[src/rtl/cpu_types_pkg.sv]
// Shared MIPS core types: data word, RAM status and the RAM arbiter state encoding.
package cpu_types_pkg;

    localparam int unsigned WORD_W = 32;

    typedef logic [WORD_W-1:0] word_t;

    typedef enum logic [1:0] {
        FREE   = 2'd0,
        BUSY   = 2'd1,
        ACCESS = 2'd2,
        ERROR  = 2'd3
    } ramstate_t;

    typedef enum logic [1:0] {
        IDLE   = 2'd0,
        IGRANT = 2'd1,
        DGRANT = 2'd2,
        SCFAIL = 2'd3
    } arb_state_t;

endpackage

[src/rtl/ram_arbiter_if.sv]
// Requester + RAM side signals of the RAM arbiter; slave is the arbiter, master the environment.
interface ram_arbiter_if;
    import cpu_types_pkg::*;

    logic      iREN;
    word_t     iaddr;
    word_t     iload;
    logic      iwait;
    logic      dREN;
    logic      dWEN;
    logic      datomic;
    word_t     daddr;
    word_t     dstore;
    word_t     dload;
    logic      dwait;
    logic      ramREN;
    logic      ramWEN;
    word_t     ramaddr;
    word_t     ramstore;
    word_t     ramload;
    ramstate_t ramstate;
    logic      err;

    modport slave (
        input  iREN, iaddr, dREN, dWEN, datomic, daddr, dstore, ramload, ramstate,
        output iload, iwait, dload, dwait, ramREN, ramWEN, ramaddr, ramstore, err
    );

    modport master (
        output iREN, iaddr, dREN, dWEN, datomic, daddr, dstore, ramload, ramstate,
        input  iload, iwait, dload, dwait, ramREN, ramWEN, ramaddr, ramstore, err
    );

endinterface

[src/rtl/llsc_link.sv]
// LL/SC reservation: link address plus valid bit, updated on data-access completions.
module llsc_link
    import cpu_types_pkg::*;
(
    input  logic  CLK,
    input  logic  nRST,
    input  logic  rd_done,
    input  logic  wr_done,
    input  logic  scfail_done,
    input  logic  datomic,
    input  word_t daddr,
    output logic  sc_ok
);

    word_t link;
    logic  valid;

    // LL arms the link; any SC, or a plain store to the linked word, breaks it
    always_ff @(posedge CLK) begin
        if (!nRST) begin
            link  <= '0;
            valid <= 1'b0;
        end else if (rd_done && datomic) begin
            link  <= daddr;
            valid <= 1'b1;
        end else if (scfail_done || (wr_done && (datomic || (daddr == link)))) begin
            valid <= 1'b0;
        end
    end

    assign sc_ok = valid && (link == daddr);

endmodule

[src/rtl/ram_arbiter.sv]
// Arbitrates the single RAM port between fetch and data requesters, data first.
// Optional LL/SC reservation tracking is enabled with the LLSC_EN macro.
module ram_arbiter
    import cpu_types_pkg::*;
(
    input  logic         CLK,
    input  logic         nRST,
    ram_arbiter_if.slave bus
);

    arb_state_t state;
    arb_state_t next_state;
    logic       done_c;
    logic       err_q;
    logic       ram_ren;
    logic       ram_wen;
    logic       iwait_c;
    logic       dwait_c;
    word_t      ram_addr;
    word_t      ram_store;
    word_t      iload_c;
    word_t      dload_c;

    // ERROR is treated as a completion so a requester never hangs
    assign done_c = (bus.ramstate == ACCESS) || (bus.ramstate == ERROR);

`ifdef LLSC_EN
    logic sc_ok;

    llsc_link u_link (
        .CLK         (CLK),
        .nRST        (nRST),
        .rd_done     ((state == DGRANT) && done_c && bus.dREN),
        .wr_done     ((state == DGRANT) && done_c && bus.dWEN),
        .scfail_done (state == SCFAIL),
        .datomic     (bus.datomic),
        .daddr       (bus.daddr),
        .sc_ok       (sc_ok)
    );
`endif

    always_ff @(posedge CLK) begin
        if (!nRST) state <= IDLE;
        else       state <= next_state;
    end

    always_ff @(posedge CLK) begin
        if (!nRST) begin
            err_q <= 1'b0;
        end else if (((state == IGRANT) || (state == DGRANT)) && (bus.ramstate == ERROR)) begin
            err_q <= 1'b1;
        end
    end

    always_comb begin
        next_state = state;
        ram_ren    = 1'b0;
        ram_wen    = 1'b0;
        ram_addr   = '0;
        ram_store  = '0;
        iwait_c    = bus.iREN;
        dwait_c    = bus.dREN | bus.dWEN;
        iload_c    = '0;
        dload_c    = '0;
        unique case (state)
            IDLE: begin
                if (bus.dREN || bus.dWEN) begin
                    next_state = DGRANT;
`ifdef LLSC_EN
                    if (bus.dWEN && bus.datomic && !sc_ok) next_state = SCFAIL;
`endif
                end else if (bus.iREN) begin
                    next_state = IGRANT;
                end
            end
            IGRANT: begin
                ram_ren  = 1'b1;
                ram_addr = bus.iaddr;
                iwait_c  = 1'b1;
                if (done_c) begin
                    iwait_c    = 1'b0;
                    next_state = IDLE;
                    if (bus.ramstate == ACCESS) iload_c = bus.ramload;
                end
            end
            DGRANT: begin
                ram_ren   = bus.dREN;
                ram_wen   = bus.dWEN;
                ram_addr  = bus.daddr;
                ram_store = bus.dstore;
                iwait_c   = 1'b1;
                dwait_c   = 1'b1;
                if (done_c) begin
                    dwait_c    = 1'b0;
                    next_state = IDLE;
                    if (bus.ramstate == ACCESS) begin
                        if (bus.dREN)                       dload_c = bus.ramload;
                        else if (bus.dWEN && bus.datomic)   dload_c = 32'd1;
                    end
                end
            end
            SCFAIL: begin
                dwait_c    = 1'b0;
                next_state = IDLE;
            end
            default: next_state = IDLE;
        endcase
    end

    assign bus.ramREN   = ram_ren;
    assign bus.ramWEN   = ram_wen;
    assign bus.ramaddr  = ram_addr;
    assign bus.ramstore = ram_store;
    assign bus.iwait    = iwait_c;
    assign bus.dwait    = dwait_c;
    assign bus.iload    = iload_c;
    assign bus.dload    = dload_c;
    assign bus.err      = err_q;

endmodule

[src/flat_wrapper.sv]
// flat-port wrapper written by rule: the top's interface ports become plain ports
module ram_arbiter_flat import cpu_types_pkg::*;
  (CLK, nRST, bus_iREN, bus_iaddr, bus_dREN, bus_dWEN, bus_datomic, bus_daddr, bus_dstore, bus_ramload, bus_ramstate, bus_iload, bus_iwait, bus_dload, bus_dwait, bus_ramREN, bus_ramWEN, bus_ramaddr, bus_ramstore, bus_err);
  ram_arbiter_if bus_i ();
  input  logic CLK;
  input  logic nRST;
  input wire logic [$bits(bus_i.iREN)-1:0] bus_iREN;
  input wire logic [$bits(bus_i.iaddr)-1:0] bus_iaddr;
  input wire logic [$bits(bus_i.dREN)-1:0] bus_dREN;
  input wire logic [$bits(bus_i.dWEN)-1:0] bus_dWEN;
  input wire logic [$bits(bus_i.datomic)-1:0] bus_datomic;
  input wire logic [$bits(bus_i.daddr)-1:0] bus_daddr;
  input wire logic [$bits(bus_i.dstore)-1:0] bus_dstore;
  input wire logic [$bits(bus_i.ramload)-1:0] bus_ramload;
  input wire logic [$bits(bus_i.ramstate)-1:0] bus_ramstate;
  output wire logic [$bits(bus_i.iload)-1:0] bus_iload;
  output wire logic [$bits(bus_i.iwait)-1:0] bus_iwait;
  output wire logic [$bits(bus_i.dload)-1:0] bus_dload;
  output wire logic [$bits(bus_i.dwait)-1:0] bus_dwait;
  output wire logic [$bits(bus_i.ramREN)-1:0] bus_ramREN;
  output wire logic [$bits(bus_i.ramWEN)-1:0] bus_ramWEN;
  output wire logic [$bits(bus_i.ramaddr)-1:0] bus_ramaddr;
  output wire logic [$bits(bus_i.ramstore)-1:0] bus_ramstore;
  output wire logic [$bits(bus_i.err)-1:0] bus_err;
  assign bus_i.iREN = bus_iREN;
  assign bus_i.iaddr = bus_iaddr;
  assign bus_i.dREN = bus_dREN;
  assign bus_i.dWEN = bus_dWEN;
  assign bus_i.datomic = bus_datomic;
  assign bus_i.daddr = bus_daddr;
  assign bus_i.dstore = bus_dstore;
  assign bus_i.ramload = bus_ramload;
  assign bus_i.ramstate = bus_ramstate;
  assign bus_iload = bus_i.iload;
  assign bus_iwait = bus_i.iwait;
  assign bus_dload = bus_i.dload;
  assign bus_dwait = bus_i.dwait;
  assign bus_ramREN = bus_i.ramREN;
  assign bus_ramWEN = bus_i.ramWEN;
  assign bus_ramaddr = bus_i.ramaddr;
  assign bus_ramstore = bus_i.ramstore;
  assign bus_err = bus_i.err;
  ram_arbiter u_core (.CLK(CLK), .nRST(nRST), .bus(bus_i));
endmodule
[config.mk]
export PLATFORM = ihp-sg13g2
export DESIGN_NAME = ram_arbiter_flat
export DESIGN_NICKNAME = d
export VERILOG_FILES = /design/src/rtl/cpu_types_pkg.sv /design/src/rtl/ram_arbiter_if.sv /design/src/rtl/llsc_link.sv /design/src/rtl/ram_arbiter.sv /design/src/flat_wrapper.sv
export SDC_FILE = /design/constraint.sdc
export NUM_CORES = 1
export LEC_CHECK = 0
export BUFFER_PORTS_ARGS = -buffer_cell sg13g2_buf_2
export CAP_MARGIN = 20
export CORE_UTILIZATION = 26
export DETAILED_ROUTE_END_ITERATION = 8
export GPL_TIMING_DRIVEN = 0
export PLACE_DENSITY = 0.9
export SYNTH_ARGS = -nofsm -noshare
export SYNTH_HDL_FRONTEND = slang
export SYNTH_SLANG_ARGS = --single-unit
[constraint.sdc]
create_clock -name CLK -period 0.9 [get_ports CLK]
set_clock_uncertainty 0.2 [all_clocks]
set_input_delay 0.09 -clock CLK [delete_from_list [all_inputs] [get_ports CLK]]
set_output_delay 0.09 -clock CLK [all_outputs]
set_load 0.005 [all_outputs]
[ihp-sg13g2_excerpts/config.mk]
# Excerpt of ihp-sg13g2/config.mk
# A value set with ?= is a default, which the design's own settings replace.
export DONT_USE_CELLS += \
sg13g2_lgcp_1 \
sg13g2_sighold \
sg13g2_slgcp_1 \
sg13g2_dfrbp_2
export MIN_ROUTING_LAYER    ?= Metal2
export MAX_ROUTING_LAYER    ?= Metal5
[ihp-sg13g2_excerpts/tech.lef]
# Excerpt of ihp-sg13g2/lef/sg13g2_tech.lef
LAYER Metal1
  TYPE ROUTING ;
  DIRECTION HORIZONTAL ;
  PITCH 0.42 ;
  WIDTH 0.16 ;
END Metal1
LAYER Metal2
  TYPE ROUTING ;
  DIRECTION VERTICAL ;
  PITCH 0.48 ;
  WIDTH 0.20 ;
END Metal2
LAYER Metal3
  TYPE ROUTING ;
  DIRECTION HORIZONTAL ;
  PITCH 0.42 ;
  WIDTH 0.20 ;
END Metal3
LAYER Metal4
  TYPE ROUTING ;
  DIRECTION VERTICAL ;
  PITCH 0.48 ;
  WIDTH 0.20 ;
END Metal4
LAYER Metal5
  TYPE ROUTING ;
  DIRECTION HORIZONTAL ;
  PITCH 0.42 ;
  WIDTH 0.20 ;
END Metal5
# Excerpt of ihp-sg13g2/lef/sg13g2_stdcell.lef
SITE CoreSite
  CLASS CORE ;
  SIZE 0.48 BY 3.78 ;
END CoreSite
[ihp-sg13g2_excerpts/setRC.tcl]
# Excerpt of ihp-sg13g2/setRC.tcl
# Resistance in kohm and capacitance in pF, per um of wire. Final timing uses extracted values instead.
set_layer_rc -layer Metal2 -resistance 2.53519E-03 -capacitance 1.69121E-04
set_layer_rc -layer Metal3 -resistance 1.54329E-03 -capacitance 1.82832E-04
set_layer_rc -layer Metal4 -resistance 6.31424E-04 -capacitance 1.66454E-04
set_layer_rc -layer Metal5 -resistance 6.84051E-04 -capacitance 8.57431E-05
set_wire_rc -signal -resistance 2.07259E-03 -capacitance 1.73072E-04
set_wire_rc -clock -resistance 2.48603E-03 -capacitance 1.44812E-04
[ihp-sg13g2_excerpts/cells.lib]
/* Parts of the Liberty data used for synthesis and timing (excerpt, values as in the source).
   Cells: for some kinds of gate, the type with the most total area after synthesis (run 1). Some
   cells of the worst setup path after layout (run 1) are included. Delay tables are given for some
   arcs of that path, cut to the rows and columns near its slews and loads. Where several tables fit
   an arc's edges, the slowest sets its delay; tables that set no delay on this path are left out.
   Everything else is left out. */
/* ihp-sg13g2/lib/sg13g2_stdcell_typ_1p20V_25C.lib */
library (sg13g2_stdcell_typ_1p20V_25C) {
  delay_model : table_lookup;
  capacitive_load_unit (1,pf);
  leakage_power_unit : "1pW";
  time_unit : "1ns";
  voltage_unit : "1V";
  nom_temperature : 25;
  nom_voltage : 1.2;
  operating_conditions (sg13g2_stdcell_typ_1p20V_25C) {
    process : 1;
    temperature : 25;
    voltage : 1.2;
  }
  lu_table_template (TIMING_DELAY_7x7ds1) {
    variable_1 : input_net_transition;
    variable_2 : total_output_net_capacitance;
  }
  cell (sg13g2_a22oi_1) {
    area : 10.8486;
    cell_leakage_power : 138.865;
    pin (Y) {
      direction : "output";
      function : "!((A1*A2)+(B1*B2))";
      timing () {
        related_pin : "B2";
        timing_sense : negative_unate;
        timing_type : combinational;
        when : "(A1 * !A2)";
        cell_rise (TIMING_DELAY_7x7ds1) {
          index_1 ("0.0186, 0.0966, 0.174");
          index_2 ("0.001, 0.0234");
          values ( \
            "0.0488768, 0.181292", \
            "0.0767183, 0.216653", \
            "0.0944001, 0.250369" \
          );
        }
      }
    }
    pin (A1) {
      direction : "input";
      capacitance : 0.00310361;
    }
    pin (A2) {
      direction : "input";
      capacitance : 0.00309569;
    }
    pin (B1) {
      direction : "input";
      capacitance : 0.00303787;
    }
    pin (B2) {
      direction : "input";
      capacitance : 0.00301539;
    }
  }
  cell (sg13g2_and2_1) {
    area : 9.072;
    cell_leakage_power : 137.61;
    pin (X) {
      direction : "output";
      function : "(A*B)";
    }
    pin (A) {
      direction : "input";
      capacitance : 0.00254256;
    }
    pin (B) {
      direction : "input";
      capacitance : 0.00253612;
    }
  }
  cell (sg13g2_buf_1) {
    area : 7.2576;
    pin (X) {
      direction : "output";
      function : "A";
      timing () {
        related_pin : "A";
        timing_sense : positive_unate;
        timing_type : combinational;
        cell_rise (TIMING_DELAY_7x7ds1) {
          index_1 ("0.0186, 0.0966");
          index_2 ("0.001, 0.0234, 0.039");
          values ( \
            "0.0497009, 0.115315, 0.158891", \
            "0.0829743, 0.149228, 0.192875" \
          );
        }
      }
    }
    pin (A) {
      direction : "input";
      capacitance : 0.00226339;
    }
  }
  cell (sg13g2_buf_2) {
    area : 9.072;
    pin (X) {
      direction : "output";
      function : "A";
      timing () {
        related_pin : "A";
        timing_sense : positive_unate;
        timing_type : combinational;
        cell_fall (TIMING_DELAY_7x7ds1) {
          index_1 ("0.0186, 0.0966");
          index_2 ("0.001, 0.0468, 0.078");
          values ( \
            "0.0610477, 0.122568, 0.157706", \
            "0.0973287, 0.160149, 0.195372" \
          );
        }
      }
    }
    pin (A) {
      direction : "input";
      capacitance : 0.00261926;
    }
  }
  cell (sg13g2_buf_8) {
    area : 23.5872;
    pin (X) {
      direction : "output";
      function : "A";
      timing () {
        related_pin : "A";
        timing_sense : positive_unate;
        timing_type : combinational;
        cell_fall (TIMING_DELAY_7x7ds1) {
          index_1 ("0.0186, 0.0966");
          index_2 ("0.001, 0.1872");
          values ( \
            "0.0630408, 0.128584", \
            "0.100198, 0.166951" \
          );
        }
      }
    }
    pin (A) {
      direction : "input";
      capacitance : 0.00856578;
    }
  }
  cell (sg13g2_dfrbpq_2) {
    area : 50.8032;
    pin (Q) {
      direction : "output";
      function : "IQ";
      timing () {
        related_pin : "CLK";
        timing_sense : non_unate;
        timing_type : rising_edge;
        cell_rise (TIMING_DELAY_7x7ds1) {
          index_1 ("0.0186, 0.0966");
          index_2 ("0.001, 0.0468");
          values ( \
            "0.167479, 0.239245", \
            "0.205028, 0.276785" \
          );
        }
      }
    }
    pin (CLK) {
      direction : "input";
      capacitance : 0.00277906;
    }
    pin (D) {
      direction : "input";
      capacitance : 0.00142328;
    }
    pin (RESET_B) {
      direction : "input";
      capacitance : 0.00513072;
    }
    ff (IQ,IQN) {
      clear : "RESET_B'";
      clocked_on : "CLK";
      next_state : "D";
    }
  }
  cell (sg13g2_inv_1) {
    area : 5.4432;
    pin (Y) {
      direction : "output";
      function : "!(A)";
      timing () {
        related_pin : "A";
        timing_sense : negative_unate;
        timing_type : combinational;
        cell_fall (TIMING_DELAY_7x7ds1) {
          index_1 ("0.0966, 0.174");
          index_2 ("0.001, 0.0234, 0.039");
          values ( \
            "0.0396842, 0.11785, 0.155482", \
            "0.0504068, 0.151895, 0.196172" \
          );
        }
      }
    }
    pin (A) {
      direction : "input";
      capacitance : 0.00286745;
    }
  }
  cell (sg13g2_nand2_1) {
    area : 7.2576;
    cell_leakage_power : 81.2456;
    pin (Y) {
      direction : "output";
      function : "!(A*B)";
    }
    pin (A) {
      direction : "input";
      capacitance : 0.00288593;
    }
    pin (B) {
      direction : "input";
      capacitance : 0.00297812;
    }
  }
  cell (sg13g2_nor2_1) {
    area : 7.2576;
    cell_leakage_power : 82.9235;
    pin (Y) {
      direction : "output";
      function : "!(A+B)";
    }
    pin (A) {
      direction : "input";
      capacitance : 0.00304068;
    }
    pin (B) {
      direction : "input";
      capacitance : 0.00291906;
    }
  }
  cell (sg13g2_nor2b_2) {
    area : 12.7008;
    pin (Y) {
      direction : "output";
      function : "!(A+!B_N)";
      timing () {
        related_pin : "A";
        timing_sense : negative_unate;
        timing_type : combinational;
        cell_fall (TIMING_DELAY_7x7ds1) {
          index_1 ("0.0186, 0.0966");
          index_2 ("0.001, 0.0468");
          values ( \
            "0.0200522, 0.0762119", \
            "0.0392955, 0.122412" \
          );
        }
      }
    }
    pin (A) {
      direction : "input";
      capacitance : 0.00567165;
    }
    pin (B_N) {
      direction : "input";
      capacitance : 0.00268047;
    }
  }
}
Use of the excerpt's cells after synthesis (run 1)
{"cell": "nor2_1", "count": 64, "area_um2": 464.5}
{"cell": "a22oi_1", "count": 34, "area_um2": 368.9}
{"cell": "and2_1", "count": 33, "area_um2": 299.4}
{"cell": "nand2_1", "count": 33, "area_um2": 239.5}
{"cell": "inv_1", "count": 34, "area_um2": 185.1}
{"cell": "buf_2", "count": 10, "area_um2": 90.7}
{"cell": "buf_1", "count": 9, "area_um2": 65.3}
{"cell": "buf_8", "count": 1, "area_um2": 23.6}
{"cell": "nor2b_2", "count": 1, "area_um2": 12.7}
{"cell": "other types (14)", "count": 26, "area_um2": 390.1}
{"cell": "total", "count": 245, "area_um2": 2139.7}

Cell delays on the worst setup path of the routed design (run 1)
With extracted wires. A load is pins plus wire; the timer also models wire resistance, so a delay can differ from the table's value at that load.
{"block": "layout_path_start", "kind": "register to output", "launch_clk_at_ns": 0.1609}
{"cell": "dfrbpq_2", "arc": "CLK to Q", "edge_in_out": "rise to rise", "input_wire_delay_ns": 0.0000, "input_slew_ns": 0.0323, "fanout": 2, "output_load_pF": 0.0214, "cell_delay_ns": 0.2059}
{"cell": "buf_8", "arc": "A to X", "edge_in_out": "rise to rise", "input_wire_delay_ns": 0.0006, "input_slew_ns": 0.0556, "fanout": 3, "output_load_pF": 0.0196, "cell_delay_ns": 0.0811}
{"cell": "buf_1", "arc": "A to X", "edge_in_out": "rise to rise", "input_wire_delay_ns": 0.0002, "input_slew_ns": 0.0246, "fanout": 1, "output_load_pF": 0.0107, "cell_delay_ns": 0.0807}
{"cell": "buf_8", "arc": "A to X", "edge_in_out": "rise to rise", "input_wire_delay_ns": 0.0002, "input_slew_ns": 0.0520, "fanout": 5, "output_load_pF": 0.0298, "cell_delay_ns": 0.0833}
{"cell": "nor2b_2", "arc": "A to Y", "edge_in_out": "rise to fall", "input_wire_delay_ns": 0.0003, "input_slew_ns": 0.0289, "fanout": 1, "output_load_pF": 0.0144, "cell_delay_ns": 0.0399}
{"cell": "buf_8", "arc": "A to X", "edge_in_out": "fall to fall", "input_wire_delay_ns": 0.0003, "input_slew_ns": 0.0386, "fanout": 4, "output_load_pF": 0.0557, "cell_delay_ns": 0.0917}
{"cell": "buf_8", "arc": "A to X", "edge_in_out": "fall to fall", "input_wire_delay_ns": 0.0004, "input_slew_ns": 0.0355, "fanout": 1, "output_load_pF": 0.0140, "cell_delay_ns": 0.0756}
{"cell": "buf_8", "arc": "A to X", "edge_in_out": "fall to fall", "input_wire_delay_ns": 0.0003, "input_slew_ns": 0.0213, "fanout": 3, "output_load_pF": 0.0174, "cell_delay_ns": 0.0701}
{"cell": "a22oi_1", "arc": "B2 to Y", "edge_in_out": "fall to rise", "input_wire_delay_ns": 0.0003, "input_slew_ns": 0.0220, "fanout": 1, "output_load_pF": 0.0088, "cell_delay_ns": 0.0965}
{"cell": "inv_1", "arc": "A to Y", "edge_in_out": "rise to fall", "input_wire_delay_ns": 0.0002, "input_slew_ns": 0.1094, "fanout": 1, "output_load_pF": 0.0111, "cell_delay_ns": 0.0785}
{"cell": "buf_2", "arc": "A to X", "edge_in_out": "fall to fall", "input_wire_delay_ns": 0.0002, "input_slew_ns": 0.0568, "fanout": 1, "output_load_pF": 0.0152, "cell_delay_ns": 0.0979}
{"block": "layout_capture", "t_arrival_ns": 1.1652, "required_time_ns": 0.6100, "path_slack_ns": -0.5552}

==> results_dict.tcl, run 1 <==
set metrics [dict create \
    run_status "complete, but fails checks" \
    violations "setup timing" \
    worst_setup_path_start_kind "flop" \
    viasPerCell 5.35 \
    cp.required_ns 0.61 \
    filler_cells_inserted 312 \
    gr-usage-all-layers_pct 13.7 \
    layout.cells.most_common "sg13g2_buf_2" \
    critical-path-top-delay-family "buffers and inverters" \
    cap_viol_max_count 0 \
    cts.htree.levels 1 \
    critical_path_arrival_ns 1.17 \
    fin_util_pct 82.6 \
    cell_count_of_the_worst_reg_to_reg_path 8 \
    ratio_of_cells_with_drive_above_1_in_the_final_layout_pct 71.1 \
    max_fanout_violation_count 0 \
    io_buffer_count 268 \
    syn-cell-area_um2 2140 \
    die_w_um 126 \
    finalHoldWorstSlack_ns 0.00636 \
    timing.max_slew.rel_slack_pct 93.0 \
    drt-total-wl_um 17500 \
    timing.critical_path.buf_inv 8 \
    average_wire_length_per_cell_after_detail_routing_um 31.1 \
    worst-setup-path-type "reg -> out" \
    max_freq_ghz 0.687 \
    netlist-cell-type-count 23 \
    synth-seq-area-share_pct 6.87 \
    grt_start_max_net_pins 9 \
    final_antenna_net_count 0 \
    worst_hold_path.num_cells 3 \
    hpwl_um 12700 \
    drt_drc_violations_left 0 \
    power.density_cell_area_nw_per_um2 237 \
    tap-cell-count 0 \
    fp.dieH_um 126 \
    core_region_area_um2 7850 \
    setup_violations 134 \
    rsz0062_at_grt "yes" \
    endpoint_kind "output pin" \
    place_ws_ns -0.952 \
    fin_crit_ns 1.46 \
    cts_tree "built" \
    postSynthRegisterBits 3 \
    clkSlewWorstSetupHoldPaths_ns 0.03 \
    clk_path_buf_depth 2 \
    layout_common_cells "sg13g2_buf_2, sg13g2_nor2_2, sg13g2_inv_1" \
    netlist_instances 245 \
    detailroute.via_count 3018 \
    yosys_warnings 1 \
    maxSlewViolCount 0 \
    crit_path_frequent_cell "sg13g2_buf_8" \
    critical_path.slowest_cell "sg13g2_dfrbpq_2" \
    clock_sinks 3 \
    total_power_mw 1.54 \
    worst_path_depth 10 \
    post_synth.cell_area_avg_um2 8.74 \
    gp_congestion 0.629 \
    num_rows 23 \
    via_count_of_the_first_global_routing_pass 2732 \
    first_iteration_detailed_routing_drc_count 255 \
    insertedDiodeCount 0 \
    area_delta_synth_final_pct 203 \
    grt_pass1_wl_um 23100 \
    cts_inserted_buffers 3 \
    timing.critical_path.cells "buf_8, buf_1, buf_8, nor2b_2, buf_8, buf_8, buf_8, a22oi_1, inv_1, buf_2" \
    clock_tree.root_cell "sg13g2_buf_4" \
    hold_class "in -> reg" \
    fp.dieArea_um2 15800 \
    hold_viol_final 0 \
    insertion_delay_ns 0.16 \
    worst-path-max-fanout 5 \
    tightest_slew_ns 0.175 \
    p_leak_nw 177 \
    initial_core_util_pct 27.3 \
    finalWorstSetupSlack_ns -0.555 \
    worst_path_largest_cell_delay_ns 0.21 \
    global_route.overflow_total 0 \
    antenna_found_initial 0 \
    ir_drop_mv 2.56 \
    post-route-period-util_pct 162 \
    layout.nets 701 \
    drt-pass1-iter-count 5 \
    num_io_pins 269 \
]
worst paths after layout:
path	from	end	slack (ns)
worst min register to register	u_core.bus.err	u_core.bus.err	0.12
worst min-delay path	bus_ramstate[1]	u_core.state[1]	0.006
worst max register to register	u_core.state[1]	u_core.bus.err	-0.29
worst max-delay path	u_core.state[1]	bus_ramaddr[31]	-0.56
worst reg2reg max path: cells and delay by family (launching register included):
family	cells	stage delay, ns
simple gates	1	0.11
compound gates	2	0.15
buf+inv	5	0.40
flops	1	0.20
through the flow:
step           instances  instance area [um^2]  TNS (ns)
3_5_place_dp         536                  4910    -75.66
3_3_place_gp         515                  4760    -28.14
5_1_grt              564                  6480    -69.14
4_1_cts              560                  6310    -58.64
6_report             564                  6480    -63.69
2_1_floorplan        247                  2320     -5.20
synthesized netlist by cell type:
cell type,count,area (um^2)
sg13g2_mux2_1,1,18.1
sg13g2_a22oi_1,34,369
sg13g2_tiehi,1,7.26
sg13g2_nor2b_1,4,36.3
sg13g2_buf_8,1,23.6
sg13g2_a21oi_1,3,27.2
sg13g2_and3_1,1,12.7
sg13g2_inv_1,34,185
sg13g2_dfrbpq_1,3,147
sg13g2_nor4_1,1,10.9
sg13g2_nand3_1,1,9.07
sg13g2_nor2_1,64,464
sg13g2_nor2b_2,1,12.7
sg13g2_buf_2,10,90.7
sg13g2_o21ai_1,1,9.07
sg13g2_nand2b_1,2,18.1
sg13g2_buf_1,9,65.3
sg13g2_nor3_1,3,27.2
sg13g2_nand2_1,33,240
sg13g2_nand2_2,1,10.9
sg13g2_buf_4,3,43.5
sg13g2_a21o_1,1,12.7
sg13g2_and2_1,33,299
power by group:
| part | switching (mW) | internal [mW] |
|---|---|---|
| registers | 0.00455 | 0.191 |
| logic | 0.445 | 0.710 |
| clock network | 0.0622 | 0.125 |
| total | 0.512 | 1.03 |
sequential cells by signal, indices dropped and copies added, names as in the netlist:
| signal | flops |
|---|---|
| u_core.state | 2 |
| u_core.bus.err | 1 |
cell type report:
class	instances	area, um^2	share of cell area, %
Buffer	21	604	9.32
Clock buffer	3	43.5	0.672
Clock inverter	1	5.44	0.0840
Inverter	34	185	2.85
Multi-Input combinational cell	184	1840	28.4
Sequential cell	3	149	2.29
Tie cell	3	21.8	0.336
Timing Repair Buffer	315	3630	56.0
metal layers:
layer   global-route usage (%)  wire, um  vias to the layer above
Metal5                       0         2                        -
Metal4                    1.06      1360                        2
Metal3                    18.0      6770                      200
Metal2                    38.4      9380                     1411
Metal1                       -         -                     1405
cell families after synthesis:
kind of cell | after synthesis | share of synthesized area, %
and+or+nand+nor | 144 | 53.3
buffers and inverters | 57 | 19.1
AOI/OAI and AO/OA | 39 | 19.5
DFF | 3 | 6.87
muxes | 1 | 0.848
other | 1 | 0.339
what timing repair did:
item                                    in CTS  in global routing
cloned                                       0                  0
endpoints found under the setup margin     135                134
hold buffers                                 1                  0
hold endpoints to repair                     3                  0
resized for setup                          167                 14
setup buffers                               21                  5
pin swaps                                   64                 19
Power figures use the tool's default switching activity.
==> inputs of run 2 (changes only) <==
--- a/config.mk
+++ b/config.mk
@@ -7,10 +7,12 @@
 export LEC_CHECK = 0
 export BUFFER_PORTS_ARGS = -buffer_cell sg13g2_buf_2
 export CAP_MARGIN = 20
-export CORE_UTILIZATION = 26
+export CORE_UTILIZATION = 25
 export DETAILED_ROUTE_END_ITERATION = 8
 export GPL_TIMING_DRIVEN = 0
-export PLACE_DENSITY = 0.9
+export PLACE_DENSITY = 0.88
+export RECOVER_POWER = 25
 export SYNTH_ARGS = -nofsm -noshare
 export SYNTH_HDL_FRONTEND = slang
+export SYNTH_HIERARCHICAL = 1
 export SYNTH_SLANG_ARGS = --single-unit
==> run 2 against run 1 <==
  * Total power decreased by 13%
  * Utilization shrank 7.1 points
  * Highest routed layer is now Metal4
  * Flip-flop and latch count unchanged
  * Combinational power is 17% lower
  * Sequential power is essentially flat
  * Register-to-register slack better by 0.24 ns
  * Count of clock-buffer cells in the layout unchanged
  * Non-clock buffer count decreased by 4
  * The run ends with hold timing, setup timing unresolved
  * Clock power down 9%
  * Critical path depth decreased by 3
  * Via count shrank 16%
  * Die area rose by 0.53%
==> results_dict.tcl, run 2 <==
set metrics [dict create \
    drt-total-wl_um 14500 \
    dominantRegCellSynth "sg13g2_dfrbpq_1" \
    worst-path-max-fanout 8 \
    layout.nets 667 \
    first_iteration_detailed_routing_drc_count 166 \
    crit_path_frequent_cell "sg13g2_buf_8" \
    worst_path_largest_cell_delay_ns 0.19 \
    fp.dieArea_um2 15900 \
    syn-cell-area_um2 2070 \
    via_count_of_the_first_global_routing_pass 2605 \
    cap_viol_max_count 0 \
    maxSlewViolCount 0 \
    layout.cells.most_common "sg13g2_buf_2" \
    cts_inserted_buffers 3 \
    ratio_of_cells_with_drive_above_1_in_the_final_layout_pct 62.5 \
    gp_congestion 0.667 \
    synth_largest_type_area_fraction_pct 42.0 \
    core_region_area_um2 7890 \
    worst-setup-path-type "reg -> out" \
    max_fanout_violation_count 0 \
    violations "hold timing, setup timing" \
    insertedDiodeCount 0 \
    setup_violations 134 \
    largest_register "u_core/state" \
    ir_drop_mv 2.33 \
    critical_path.slowest_cell "sg13g2_dfrbpq_2" \
    cts_tree "built" \
    die_w_um 126 \
    clock_sinks 3 \
    hold_class "in -> reg" \
    place.detailed.instances 496 \
    critical_path_arrival_ns 1.08 \
    finalInstanceArea_um2 5960 \
    fp.dieH_um 126 \
    average_wire_length_per_cell_after_detail_routing_um 27.4 \
    detailroute.via_count 2545 \
    drt-pass1-iter-count 4 \
    postSynthRegisterBits 3 \
    run_status "complete, but fails checks" \
    netlist_instances 209 \
    timing.critical_path.cells "buf_8, nand2b_1, nor2_2, buf_8, buf_16, and2_1, buf_2" \
    global_route.overflow_total 0 \
    hold_viol_final 3 \
    initial_core_util_pct 26.3 \
    cp.required_ns 0.61 \
    cts_hold_buf 1 \
    hpwl_um 11900 \
    num_io_pins 269 \
    clk_path_buf_depth 2 \
    post-synth-top-area-cell "sg13g2_and2_1" \
    viasPerCell 4.80 \
    grt_start_max_net_pins 9 \
    drt_drc_violations_left 0 \
    finalWorstSetupSlack_ns -0.466 \
    layout_common_cells "sg13g2_buf_2, sg13g2_and2_1, sg13g2_inv_1" \
    final_antenna_net_count 0 \
    synth_area_leaders "sg13g2_and2_1, sg13g2_a22oi_1, sg13g2_inv_1" \
    p_leak_nw 206 \
    clkSlewWorstSetupHoldPaths_ns 0.03 \
    post-route-period-util_pct 152 \
    clock_tree.root_cell "sg13g2_buf_4" \
    fin_crit_ns 1.37 \
    post-synth-top-count-cell "sg13g2_and2_1" \
    gr-usage-all-layers_pct 11.4 \
    power.density_cell_area_nw_per_um2 224 \
    num_rows 23 \
    post_synth.cell_area_avg_um2 9.92 \
    grt_pass1_wl_um 19900 \
    post_detailed_placement_cell_area_um2 4720 \
    insertion_delay_ns 0.15 \
    timing.max_slew.rel_slack_pct 93.3 \
    yosys_warnings 4 \
    cts.htree.levels 1 \
    max_freq_ghz 0.732 \
    netlist_top_cells_count "sg13g2_and2_1, sg13g2_inv_1, sg13g2_a22oi_1" \
    finalHoldWorstSlack_ns -0.0183 \
    antenna_found_initial 0 \
    rsz0062_at_grt "yes" \
    worst_setup_path_start_kind "flop" \
    final_non_filler_cell_total 530 \
    tightest_slew_ns 0.168 \
    tap-cell-count 0 \
    endpoint_kind "output pin" \
    area_delta_synth_final_pct 187 \
    synth-seq-area-share_pct 7.09 \
    netlist-cell-type-count 21 \
    io_buffer_count 268 \
    largest_register_ffs 2 \
]
## run 2: cell count changes in the layout (fill, tap and decap cells not counted), moves of 2 or more
cell            previous run  this run
sg13g2_buf_8              30        25
sg13g2_nor2_2             61         1
sg13g2_nand2_2             3         0
sg13g2_buf_16             21        19
sg13g2_nor3_2              0         2
sg13g2_nor2_1              3         1
sg13g2_nand2_1            31         0
sg13g2_buf_1               9        13
sg13g2_and2_1             33        96
## run 2: cell type report
type                       instances  area, um^2
clock inverter                     1        5.44
clock buffer                       3        43.5
tie                                3        21.8
inverter                          34         185
fill                             363        1930
multi-input combinational        154        1510
buffer                            14         403
timing repair buffer             318        3650
sequential                         3         151
## run 2: worst paths after layout
kind                                  endpoint  depth (start not counted)  slack, ns       startpoint
worst max-delay path             bus_iload[28]                          7      -0.47  u_core/state[1]
worst min-delay path            u_core/bus.err                          4      -0.02  bus_ramstate[0]
worst max register to register  u_core/bus.err                          6      -0.05  u_core/state[1]
worst min register to register  u_core/bus.err                          1       0.11   u_core/bus.err
## run 2: worst max-delay path: cells and delay by family (launching register included)
family / cells / cell delay, ns
AND/OR/NAND/NOR: 3 / 0.36
buffers and inverters: 4 / 0.36
flip-flops: 1 / 0.19
## run 2: logic make-up (layout without fill, tap and decap cells)
kind of cell	after synthesis	in the layout	share of synthesized area, %
AO/OA/AOI/OAI	39	39	20.1
AND/OR/NAND/NOR	114	114	50.5
flip-flops	3	3	7.09
buffers and inverters	51	370	21.1
other	1	3	0.350
multiplexers	1	1	0.875
## run 2: routing by layer
| layer | wire length, um | vias up | GRT usage [%] | share of wire (%) |
|---|---|---|---|---|
| Metal5 | 0 | - | 0 | 0 |
| Metal4 | 400 | 0 | 0.210 | 2.8 |
| Metal3 | 6430 | 74 | 17.6 | 44 |
| Metal2 | 7670 | 1170 | 29.4 | 53 |
| Metal1 | - | 1301 | - | - |
## run 2: what timing repair did
action                                  CTS  global route
resized for setup                        88            24
endpoints found under the setup margin  133           134
hold endpoints to repair                  3             3
pin swaps                                58            22
setup buffers                            33            13
## run 2: per-stage QoR
| stage | utilization (%) | TNS (ns) | setup slack [ns] | power (mW) |
|---|---|---|---|---|
| after floorplan | - | -11.81 | -0.145 | 0.445 |
| after global placement | 58.3 | -28.95 | -0.305 | 0.840 |
| after detailed placement | 59.9 | -79.69 | -0.857 | 0.877 |
| after CTS | 72.3 | -49.51 | -0.430 | 1.26 |
| after global routing | 75.6 | -61.46 | -0.527 | 1.41 |
| final | 75.6 | -53.12 | -0.466 | 1.33 |
## run 2: power breakdown
part	switching (mW)	internal, mW
Combinational	0.334	0.634
Clock	0.0470	0.124
Sequential	0.00406	0.191
Total	0.385	0.949
==> inputs of run 3 (changes only) <==
--- a/config.mk
+++ b/config.mk
@@ -5,9 +5,10 @@
 export SDC_FILE = /design/constraint.sdc
 export NUM_CORES = 1
 export LEC_CHECK = 0
+export ABC_AREA = 1
 export BUFFER_PORTS_ARGS = -buffer_cell sg13g2_buf_2
 export CAP_MARGIN = 20
-export CORE_UTILIZATION = 25
+export CORE_UTILIZATION = 29
 export DETAILED_ROUTE_END_ITERATION = 8
 export GPL_TIMING_DRIVEN = 0
 export PLACE_DENSITY = 0.88
==> run 3 against run 2 <==
  * The flow finishes with violations (setup timing)
  * First-iteration DRC count grew 32%
  * Routed wire length rose by 22%
  * Final cell count is 17% higher
  * Critical path depth grew 1
  * Total power increased by 72%
  * Sequential share of layout area decreased by 0.48 points
  * Clock power about the same
  * Combinational power rose by 98%
  * Worst setup slack improved by 0.024 ns
  * Highest routed layer is now Metal5
==> results_dict.tcl, run 3 <==
set metrics [dict create \
    run_status "complete, but fails checks" \
    violations "setup timing" \
    place.detailed.instances 579 \
    average_wire_length_per_cell_after_detail_routing_um 28.6 \
    synth_largest_type_area_fraction_pct 17.6 \
    final_non_filler_cell_total 621 \
    syn-cell-area_um2 2700 \
    clock_sinks 3 \
    power.density_cell_area_nw_per_um2 311 \
    share_seq_of_total_power_pct 9.2 \
    viasPerCell 5.10 \
    finalSetupTns_ns -50.89 \
    drt_drc_violations_left 0 \
    clkSlewWorstSetupHoldPaths_ns 0.03 \
    drt-pass1-iter-count 4 \
    total_power_mw 2.29 \
    setup_violations 135 \
    worst_setup_path_start_kind "flop" \
    largest_register_ffs 2 \
    finalHoldWorstSlack_ns 0.0217 \
    first_iteration_detailed_routing_drc_count 219 \
    filler_cells_inserted 350 \
    max_freq_ghz 0.745 \
    fin_crit_ns 1.34 \
    insertedDiodeCount 0 \
    post_detailed_placement_cell_area_um2 5470 \
    finalInstanceArea_um2 7360 \
    synth_area_leaders "sg13g2_nor3_2, sg13g2_inv_1, sg13g2_o21ai_1" \
    place_ws_ns -0.608 \
    netlist_top_cells_count "sg13g2_inv_1, sg13g2_nand2_1, sg13g2_o21ai_1" \
    gp_congestion 0.614 \
    via_count_of_the_first_global_routing_pass 3107 \
    num_io_pins 269 \
    initial_core_util_pct 29.7 \
    netlist-cell-type-count 22 \
    timing.max_slew.rel_slack_pct 90.7 \
    hold_viol_final 0 \
    power_switching_share_pct 35.7 \
    cts.htree.levels 1 \
    hpwl_um 13400 \
    num_rows 25 \
    cp.required_ns 0.61 \
    timing.critical_path.buf_inv 5 \
    netlist_instances 286 \
    post-synth-top-count-cell "sg13g2_inv_1" \
    metal4RoutedLength_um 521 \
    critical_path.slowest_cell "sg13g2_dfrbpq_2" \
    wl_metal2_um 10600 \
    critical_path_arrival_ns 1.05 \
    gr-usage-all-layers_pct 12.9 \
    ratio_of_cells_with_drive_above_1_in_the_final_layout_pct 75.8 \
    cts_tree "built" \
    finalWorstSetupSlack_ns -0.442 \
    rsz0062_at_grt "yes" \
    comb_power_share_pct 83.4 \
    p_leak_nw 206 \
    layout.nets 758 \
    clock_tree.root_cell "sg13g2_buf_4" \
    die_w_um 131 \
    worst_path_largest_cell_delay_ns 0.20 \
    postSynthRegisterBits 3 \
    io_buffer_count 268 \
    wl_metal3_um 6600 \
    power_report.internal_total_mw 1.47 \
    yosys_warnings 4 \
    tap-cell-count 0 \
    worst-setup-path-type "reg -> out" \
    clk_path_buf_depth 2 \
    detailroute.via_count 3170 \
    post-synth-top-area-cell "sg13g2_nor3_2" \
    largest_register "u_core/state" \
    timing.critical_path.cells "inv_2, nor2_2, buf_2, nand2_2, buf_2, buf_8, nor3_2, buf_2" \
    power_switching_mw 0.818 \
    fin_util_pct 81.2 \
    insertion_delay_ns 0.15 \
    post_synth.cell_area_avg_um2 9.43 \
    sequential_cell_area_um2 151 \
    grt_start_max_net_pins 9 \
    ir_drop_mv 4.91 \
    endpoint_kind "output pin" \
    synth-seq-area-share_pct 5.45 \
    dominantRegCellSynth "sg13g2_dfrbpq_1" \
    layout.cells.most_common "sg13g2_buf_2" \
    post-route-period-util_pct 149 \
    hold_class "in -> reg" \
    core_region_area_um2 9070 \
    layout_common_cells "sg13g2_buf_2, sg13g2_inv_1, sg13g2_nor3_2" \
    tightest_slew_ns 0.234 \
    crit_path_frequent_cell "sg13g2_buf_2" \
    fp.dieArea_um2 17300 \
    cts_inserted_buffers 3 \
    grt_pass1_wl_um 24800 \
    critical-path-top-delay-family "buffers and inverters" \
    clock_power_share_pct 7.3 \
    global_route.overflow_total 0 \
    drt-total-wl_um 17800 \
    max_fanout_violation_count 0 \
    area_delta_synth_final_pct 173 \
    worst-path-max-fanout 8 \
    antenna_found_initial 0 \
    cap_viol_max_count 0 \
    final_antenna_net_count 0 \
    fp.dieH_um 131 \
    maxSlewViolCount 0 \
    area_occupied_by_multi_input_gates_um2 2320 \
]
==> run 3: cell types whose count changed in the layout (fill, tap and decap cells not counted), moves of 8 or more <==
cell	previous run	this run
sg13g2_buf_2	274	285
sg13g2_inv_1	35	70
sg13g2_nor2b_2	3	29
sg13g2_buf_8	25	14
sg13g2_buf_16	19	27
sg13g2_and2_1	96	0
sg13g2_o21ai_1	2	34
sg13g2_a22oi_1	33	0
sg13g2_nor3_2	2	62
sg13g2_nand2_2	0	34
==> run 3: power by group through the flow <==
stage	Combinational [mW]	Sequential [mW]	Clock, mW
CTS	1.69	0.211	0.170
detailed placement	1.11	0.215	0
global route	2.00	0.212	0.183
finish	1.91	0.211	0.168
global placement	1.03	0.214	0
floorplan	0.501	0.212	0
==> run 3: worst min-delay path: stages <==
cell and delay, ns:
sg13g2_buf_2 0.07, sg13g2_inv_1 0.07, sg13g2_nand2_2 0.06, sg13g2_a21oi_2 0.05
==> run 3: timing repair <==
action                                  CTS  global route
pin swaps                                15            11
endpoints found under the hold margin     3             0
gates resized for setup                 146            39
hold buffers                              3             0
setup buffers                            31             6
endpoints found under the setup margin  134           135
==> run 3: layout make-up <==
class                   count  area share [%]
plain buffers              21            7.69
clock buffers               3           0.591
clock inverters             1          0.0739
inverters                  74            6.01
multi-input cells         186            31.5
flip-flops and latches      3            2.04
tie cells                   3           0.296
repair buffers            330            51.8
==> run 3: worst paths after layout <==
path / start / end / slack, ns / cells after the start
setup / recovery: u_core/state[1] / bus_dload[30] / -0.44 / 8
hold / removal: bus_ramstate[1] / u_core/state[1] / 0.02 / 4
setup reg to reg: u_core/state[1] / u_core/state[0] / -0.19 / 7
hold reg to reg: u_core/bus.err / u_core/bus.err / 0.11 / 2
==> run 3: kinds of logic (layout without fill, tap and decap cells) <==
kind of cell,Yosys count,count (layout),share of synthesized area (%)
simple gates,147,147,54.6
buf+inv,96,429,26.3
compound gates,38,38,12.8
flops,3,3,5.45
other cells,1,3,0.269
xor+xnor,1,1,0.538
==> run 3: per-layer routing <==
layer   GRT usage [%]  share of wire (%)  up-vias
Metal5              0              0.051        -
Metal2           36.9                 60     1501
Metal4         0.0820                2.9        4
Metal3           17.2                 37      114
Metal1              -                  -     1551
